<file path="config.mk">
export PLATFORM = ihp-sg13g2
export DESIGN_NAME = branch_ctrl
export DESIGN_NICKNAME = d
export VERILOG_FILES = /design/src/rtl/branch_ctrl.sv
export SDC_FILE = /design/constraint.sdc
export NUM_CORES = 1
export LEC_CHECK = 0
export BUFFER_PORTS_ARGS = -buffer_cell sg13g2_buf_2
export CAP_MARGIN = 30
export CORE_UTILIZATION = 53
export CTS_CLUSTER_DIAMETER = 120
export CTS_CLUSTER_SIZE = 7
export DETAILED_ROUTE_END_ITERATION = 6
export PLACE_DENSITY = 0.83
export REMOVE_ABC_BUFFERS = 1
export SLEW_MARGIN = 10
export SYNTH_ARGS = -nofsm -noshare
export SYNTH_HDL_FRONTEND = slang
export SYNTH_SLANG_ARGS = --single-unit
</file>
<file path="constraint.sdc">
create_clock -name i_clk -period 1.7 [get_ports i_clk]
set_clock_uncertainty 0.2 [all_clocks]
set_input_delay 0.085 -clock i_clk [delete_from_list [all_inputs] [get_ports i_clk]]
set_output_delay 0.085 -clock i_clk [all_outputs]
set_load 0.03 [all_outputs]
</file>
<file path="src/rtl/branch_ctrl.sv">
// Conditional-branch resolver with a 16-entry 2-bit predictor and a fixed two-cycle flush/redirect sequence.
// Optional BRANCH_CTRL_STATS_EN adds resolved-branch and mispredict counters.
module branch_ctrl (
`ifdef BRANCH_CTRL_STATS_EN
  output logic [31:0] o_br_count,
  output logic [31:0] o_mispred_count,
`endif
  input  logic        i_clk,
  input  logic        i_rst_n,
  input  logic [31:0] i_if_pc,
  output logic        o_pred_taken,
  input  logic        i_ex_valid,
  input  logic [2:0]  i_ex_funct3,
  input  logic [31:0] i_ex_pc,
  input  logic [31:0] i_ex_target,
  input  logic        i_ex_pred_taken,
  input  logic        i_br_less,
  input  logic        i_br_equal,
  output logic        o_br_un,
  input  logic        i_stall,
  output logic        o_flush,
  output logic        o_redirect_valid,
  output logic [31:0] o_redirect_pc
);

  typedef enum logic [1:0] {RUN = 2'd0, FLUSH1 = 2'd1, FLUSH2 = 2'd2} state_t;

  state_t      state_q, state_d;
  logic [1:0]  ctr_q [16];
  logic [31:0] redirect_pc_q;
  logic        legal, taken, resolve, mispredict;
  logic [3:0]  ex_idx;
  logic        unused_if_pc_bits;

  assign unused_if_pc_bits = ^{i_if_pc[31:6], i_if_pc[1:0]};
  assign ex_idx       = i_ex_pc[5:2];
  assign o_br_un      = i_ex_funct3[1];
  assign o_pred_taken = ctr_q[i_if_pc[5:2]][1];

  always_comb begin
    legal = 1'b1;
    taken = 1'b0;
    case (i_ex_funct3)
      3'b000:          taken = i_br_equal;
      3'b001:          taken = !i_br_equal;
      3'b100, 3'b110:  taken = i_br_less;
      3'b101, 3'b111:  taken = !i_br_less;
      default:         legal = 1'b0;
    endcase
  end

  // Illegal encodings never resolve, so they neither train nor redirect.
  assign resolve    = i_ex_valid && !i_stall && (state_q == RUN) && legal;
  assign mispredict = resolve && (taken != i_ex_pred_taken);

  always_ff @(posedge i_clk or negedge i_rst_n) begin
    if (!i_rst_n) state_q <= RUN;
    else          state_q <= state_d;
  end

  always_comb begin
    state_d = state_q;
    case (state_q)
      RUN:     if (mispredict) state_d = FLUSH1;
      FLUSH1:  state_d = FLUSH2;
      FLUSH2:  state_d = RUN;
      default: state_d = RUN;
    endcase
  end

  always_comb begin
    o_flush          = 1'b0;
    o_redirect_valid = 1'b0;
    case (state_q)
      FLUSH1: begin
        o_flush          = 1'b1;
        o_redirect_valid = 1'b1;
      end
      FLUSH2:  o_flush = 1'b1;
      default: ;
    endcase
  end

  always_ff @(posedge i_clk or negedge i_rst_n) begin
    if (!i_rst_n) begin
      for (int i = 0; i < 16; i++) ctr_q[i] <= 2'b01;
    end else if (resolve) begin
      if (taken && ctr_q[ex_idx] != 2'b11)
        ctr_q[ex_idx] <= ctr_q[ex_idx] + 2'd1;
      else if (!taken && ctr_q[ex_idx] != 2'b00)
        ctr_q[ex_idx] <= ctr_q[ex_idx] - 2'd1;
    end
  end

  always_ff @(posedge i_clk or negedge i_rst_n) begin
    if (!i_rst_n)     redirect_pc_q <= 32'd0;
    else if (resolve) redirect_pc_q <= taken ? i_ex_target : i_ex_pc + 32'd4;
  end

  assign o_redirect_pc = redirect_pc_q;

`ifdef BRANCH_CTRL_STATS_EN
  logic [31:0] br_count_q, mispred_count_q;

  always_ff @(posedge i_clk or negedge i_rst_n) begin
    if (!i_rst_n) begin
      br_count_q      <= 32'd0;
      mispred_count_q <= 32'd0;
    end else begin
      if (resolve)    br_count_q      <= br_count_q + 32'd1;
      if (mispredict) mispred_count_q <= mispred_count_q + 32'd1;
    end
  end

  assign o_br_count      = br_count_q;
  assign o_mispred_count = mispred_count_q;
`endif

endmodule

</file>
==> results of run 1 <==
==> per-layer routing <==
| layer | vias to the layer above | GRT usage, % | routed length [µm] |
|---|---|---|---|
| Metal4 | 4 | 1.18 | 2190 |
| Metal2 | 1936 | 32.5 | 10500 |
| Metal5 | - | 0 | 24 |
| Metal3 | 341 | 16.1 | 7810 |
| Metal1 | 1910 | - | - |
==> layout make-up <==
type | instances | area, µm² | area share [%]
sequential | 66 | 3230 | 32.1
clock inverter | 14 | 76.2 | 0.756
clock buffer | 17 | 392 | 3.89
inverter | 10 | 54.4 | 0.540
multi-input combinational | 270 | 3490 | 34.6
timing repair buffer | 251 | 2840 | 28.1
==> cell families after synthesis <==
| logic type | Yosys count | share of synthesized area [%] |
|---|---|---|
| buffers and inverters | 45 | 6.19 |
| muxes | 55 | 17.9 |
| AOI/OAI and AO/OA | 72 | 10.1 |
| and+or+nand+nor | 112 | 14.3 |
| xor gates and xnor gates | 31 | 6.29 |
| DFF | 66 | 45.2 |
==> report_power, final <==
part	internal (mW)	switching [mW]
clock	0.733	0.483
combinational	0.633	0.643
sequential	2.62	0.180
total	3.98	1.31
==> layout by cell type (no fill, tap or decap), drive strengths merged, types with 8 or more instances in the layout <==
master / synthesis / final
and2: 15 / 15
mux4: 14 / 14
a21oi: 17 / 17
buf: 35 / 191
nand4: 12 / 12
nor2b: 8 / 8
a22oi: 13 / 13
inv: 10 / 24
xor2: 12 / 12
xnor2: 19 / 19
o21ai: 30 / 30
nand2: 20 / 20
nor3: 10 / 10
mux2: 41 / 41
a21o: 10 / 10
dlygate4sd3: 0 / 76
nand3: 13 / 13
dfrbpq: 66 / 66
nor2: 18 / 18
==> worst max-delay path, stage by stage (launching register included) <==
cell and delay, ns:
dfrbpq_1 0.21, mux4_1 0.19, mux2_1 0.12, buf_1 0.11
nor3_1 0.06, a22oi_1 0.11, buf_4 0.14, nand4_1 0.14
buf_4 0.12, mux2_1 0.14
==> how the worst max path moves through the flow <==
stage / depth (start not counted) / slack (ns) / end
CTS: 8 / 0.05 / ctr_q[30]
floorplan: 4 / -0.73 / o_redirect_pc[18]
global route: 5 / -0.05 / ctr_q[20]
global placement: 8 / 0.04 / ctr_q[10]
finish: 9 / 0.02 / ctr_q[26]
detailed placement: 8 / 0.005 / ctr_q[26]
==> per-stage QoR <==
stage / setup TNS [ns] / hold WS, ns
3_3_place_gp: 0 / 0.0728
3_5_place_dp: 0 / 0.0808
2_1_floorplan: -14.42 / -0.0300
5_1_grt: -0.284 / 0.0154
6_report: 0 / 0.0172
4_1_cts: 0 / 0.000734
==> state kept, by name, summed over array words and instances (netlist names) <==
| register | cells |
|---|---|
| o_redirect_pc | 32 |
| state_q | 2 |
| ctr_q | 32 |
==> synth_stat cells, drive strengths merged <==
library cell	instances	area, µm²
and4	2	29.0
mux2	41	744
nand3	13	118
a221oi	2	29.0
and2	15	136
and3	3	38.1
nor2b	8	72.6
nor4	4	54.4
a21oi	17	154
nand2b	4	36.3
nand2	20	145
or4	1	14.5
o21ai	30	272
xnor2	19	276
or2	2	18.1
nor3	10	98.0
mux4	14	533
nor2	18	131
nand4	12	131
dfrbpq	66	3230
inv	10	54.4
a22oi	13	141
xor2	12	174
a21o	10	127
buf	35	388
==> repair_timing <==
item,in CTS,in global routing
endpoints found under the hold margin,50,0
gates resized for setup,0,8
setup buffers,0,10
hold buffers,77,0
endpoints found under the setup margin,0,22
==> out/qor.yml, run 1 <==
ys_seq_area_share_pct: 45.2
rsz0062_at_grt: "true"
drt-total-wl_um: 20500
final_core_util_pct: 76.9
die_w_um: 151
pre_cts_ws_ns: 0.00483
avgSynthCellArea_um2: 18.8
h-tree-depth: 4
grt_pass1_wl_um: 29600
cts.clk_slew.worst_paths_ns: 0.04
power_density_nw_per_um2: 524
start_util_pct: 54.5
diodes: 0
taps: 0
die_area_um2: 22800
die_h_um: 151
violations: "fanout limit"
holdPathEnd: "o_redirect_pc[28]"
whs_path_depth: 6
min_period_ns: 1.68
clock_path_buffers: 2
critPathRequiredTime_ns: 1.71
grt.overflow.total: 0
crit_start: "ctr_q[16]"
worst_pin_slew_ns: 0.396
syn_inst: 381
synthDistinctLibCells: 31
clkLatencyLatePin_ns: 0.33
ir_drop_mv: 6.78
cp_data_arrival_time_ns: 1.69
status: "finished with violations"
routabilityCongestion: 0.600
layout.nets: 722
ys_ff_latch: 66
cts.sinks: 66
ioPinCount: 142
cts_made_buffers: 17
ant_nets: 0
drive_gt1_share_pct: 25.0
setup_viol_count_final: 0
grt_max_degree: 17
path_max_fanout: 8
slew_viol_final: 0
slew_headroom_pct: 84.2
synthToLayoutAreaGrowth_pct: 41.1
r2r_cells: 9
cp-start-kind: "flip-flop"
grtUsageTotal_pct: 11.9
drt_iter0_drc: 362
r2r_setup_slack_ns: 0.02
place_area_um2: 8220
fill_cells: 470
hp-start: "i_stall"
synth_warnings: 1
crit_path_end_kind: "flip-flop"
fin_ws_ns: 0.0205
critical_path_class: "reg -> reg"
drtPass1Iterations: 5
vias: 4191
rr_endpoint: "ctr_q[26]"
clock.fmax_mhz: 595
grt_pass1_vias: 3965
syn_area_um2: 7150
cts_root_buf: "buf_4"
cts_tree: "done"
dpl.hpwl_um: 12600
placed_cells: 510
antenna_found_initial: 0
power_leakage_nw: 292
row_count: 30
io_buffers: 113
instances_no_fill: 628
drv_fanout: 1
totalPowerFinal_mw: 5.29
regToRegStartpoint: "ctr_q[16]"
wl_per_cell_um: 32.6
finalCritPeriodShare_pct: 98.8
drc_errors: 0
final_area_um2: 10100
routed_via_density: 6.67
core_um2: 13100
hold_violations: 0
maxCapViolations: 0
worstHoldPathType: "in -> reg"
(Power assumes the default switching activity.)
==> run 2: changes to the inputs <==
Settings changed: MAX_ROUTING_LAYER set to Metal4.
==> run 2 against run 1 <==
  * The flow still finishes with violations (fanout limit)
  * Design area up 0.40%
  * Count of clock-buffer cells in the layout unchanged
  * Global-route usage up 4.6 points
  * Via count up 0.91%
  * Register-to-register slack about the same
  * Critical path depth unchanged
  * Setup slack better by 0.0028 ns
  * Critical endpoint unchanged
  * Largest cell class unchanged
  * Largest power group unchanged
==> out/qor.yml, run 2 (synthesis gave the netlist of run 1 again) <==
cp-start-kind: "flip-flop"  # unchanged
gr-usage-metal2_pct: 32.8  # was 32.5%
finalCritPeriodShare_pct: 98.6  # was 98.8%
fin_setup_tns_ns: 0  # unchanged
synthToLayoutAreaGrowth_pct: 41.6  # was 41.1%
crit_path_end_kind: "flip-flop"  # unchanged
drc_errors: 0  # unchanged
drive_gt1_share_pct: 25.0  # about the same
cts_made_buffers: 17  # unchanged
setup_viol_count_final: 0  # unchanged
vias: 4229  # was 4191
drv_fanout: 1  # unchanged
power_leakage_nw: 291  # was 292 nW
taps: 0  # unchanged
ir_drop_mv: 5.11  # was 6.78 mV
drt-total-wl_um: 20500  # about the same
r2r_cells: 9  # unchanged
ioPinCount: 142  # unchanged
whs_path_depth: 4  # was 6
holdPathEnd: "ctr_q[28]"  # was o_redirect_pc[28]
drt_iter0_drc: 380  # was 362
combPwrFrac_pct: 24.2  # was 24.1%
cts_tree: "done"  # unchanged
slew_viol_final: 0  # unchanged
maxCapViolations: 0  # unchanged
placed_cells: 510  # unchanged
use_metal3_pct: 16.0  # was 16.1%
cp_data_arrival_time_ns: 1.68  # was 1.69 ns
start_util_pct: 54.5  # unchanged
diodes: 0  # unchanged
die_w_um: 151  # unchanged
p_clk_share_pct: 23.0  # about the same
seq_power_share_pct: 52.8  # was 52.9%
r2r_setup_slack_ns: 0.02  # about the same
worstHoldPathType: "in -> reg"  # unchanged
row_count: 30  # unchanged
critPathRequiredTime_ns: 1.71  # about the same
core_um2: 13100  # unchanged
routabilityCongestion: 0.756  # was 0.600
min_period_ns: 1.68  # about the same
hold_violations: 0  # unchanged
gr-usage-metal4_pct: 1.02  # was 1.18%
power_density_nw_per_um2: 523  # was 524 nW/µm²
switching_power_mw: 1.31  # about the same
p_int_mw: 3.98  # about the same
instances_no_fill: 631  # was 628
grt.overflow.total: 0  # unchanged
critical_path_class: "reg -> reg"  # unchanged
worst_pin_slew_ns: 0.388  # was 0.396 ns
cts.sinks: 66  # unchanged
hp-start: "i_ex_pc[5]"  # was i_stall
dpl.hpwl_um: 12600  # unchanged
rsz0062_at_grt: "true"  # unchanged
clock.fmax_mhz: 596  # was 595 MHz
clock_path_buffers: 2  # unchanged
layout.nets: 725  # was 722
layout_common_cells: "buf_2 (125), dlygate4sd3_1 (78), dfrbpq_1 (66)"  # was buf_2 (125), dlygate4sd3_1 (76), dfrbpq_1 (66)
cts_root_buf: "buf_4"  # unchanged
crit_start: "ctr_q[16]"  # unchanged
grt_max_degree: 17  # unchanged
grt_pass1_vias: 3995  # was 3965
wl_per_cell_um: 32.5  # was 32.6 µm
slew_headroom_pct: 84.5  # was 84.2%
rr_endpoint: "ctr_q[26]"  # unchanged
busiest_layer: "Metal2"  # unchanged
drtPass1Iterations: 4  # was 5
io_buffers: 113  # unchanged
violations: "fanout limit"  # unchanged
ant_nets: 0  # unchanged
die_area_um2: 22800  # unchanged
antenna_found_initial: 0  # unchanged
hold_ws_ns: 0.0362  # was 0.0172 ns
grtUsageTotal_pct: 16.5  # was 11.9%
status: "finished with violations"  # unchanged
grt_pass1_wl_um: 29700  # was 29600 µm
cts.clk_slew.worst_paths_ns: 0.04  # about the same
routed_via_density: 6.70  # was 6.67
final_common_cell: "buf_2"  # unchanged
switching_share_pct: 24.7  # about the same
die_h_um: 151  # unchanged
path_max_fanout: 8  # unchanged
regToRegStartpoint: "ctr_q[16]"  # unchanged
clkLatencyLatePin_ns: 0.33  # about the same
h-tree-depth: 4  # unchanged
## run 2: cell count changes in the layout (fill, tap and decap cells not counted)
cell and change:
buf_1 +2, dlygate4sd2_1 -1, dlygate4sd3_1 +2, nor3_1 -1
nor3_2 +1
## run 2: power groups by stage
stage                     combinational (mW)  clock (mW)  sequential, mW
after floorplan                        0.506           0            2.90
after global placement                  1.05           0            2.79
after detailed placement                1.09           0            2.79
after CTS                               1.22        1.20            2.78
after global routing                    1.36        1.29            2.82
final                                   1.28        1.21            2.80
## run 2: through the flow
| stage | power [mW] | setup slack (ns) | cell area [µm²] | utilization [%] |
|---|---|---|---|---|
| finish | 5.29 | 0.0233 | 10100 | 77.2 |
| global route | 5.47 | -0.0410 | 10100 | 77.2 |
| CTS | 5.20 | 0.0453 | 9950 | 75.8 |
| detailed placement | 3.89 | 0.00483 | 8220 | 62.7 |
| global placement | 3.84 | 0.0431 | 8220 | 62.7 |
| floorplan | 3.41 | -0.727 | 6760 | - |
## run 2: worst max path at each step
stage                     cells past startpoint  slack, ns                end
final                                         9       0.02          ctr_q[26]
after global routing                          5      -0.04          ctr_q[20]
after CTS                                     8       0.05          ctr_q[30]
after detailed placement                      8      0.005          ctr_q[26]
after global placement                        8       0.04          ctr_q[10]
after floorplan                               4      -0.73  o_redirect_pc[18]
## run 2: per-layer routing
| metal | wire length [µm] | part of all wire (%) |
|---|---|---|
| Metal5 | 0 | 0 |
| Metal4 | 1930 | 9.4 |
| Metal3 | 7920 | 39 |
| Metal2 | 10700 | 52 |
## run 2: what timing repair did
action                                  4_1_cts  5_1_grt
resized for setup                             0        8
setup buffers                                 0       12
endpoints found under the setup margin        0       23
hold endpoints to repair                     50        2
hold buffers                                 77        1
## run 2: cell type report
| cell class | instances | area (µm²) |
|---|---|---|
| multi-input cells | 270 | 3500 |
| flip-flops and latches | 66 | 3230 |
| repair buffers | 254 | 2870 |
| fillers | 465 | 2990 |
| clock inverters | 14 | 76.2 |
| inverters | 10 | 54.4 |
| clock buffers | 17 | 392 |
## run 2: critical path: stages, from the launching register on
cell and delay (ns):
dfrbpq_1 0.21, mux4_1 0.19, mux2_1 0.13, buf_1 0.12, nor3_1 0.06, a22oi_1 0.11
buf_4 0.14, nand4_1 0.12, buf_4 0.12, mux2_1 0.15
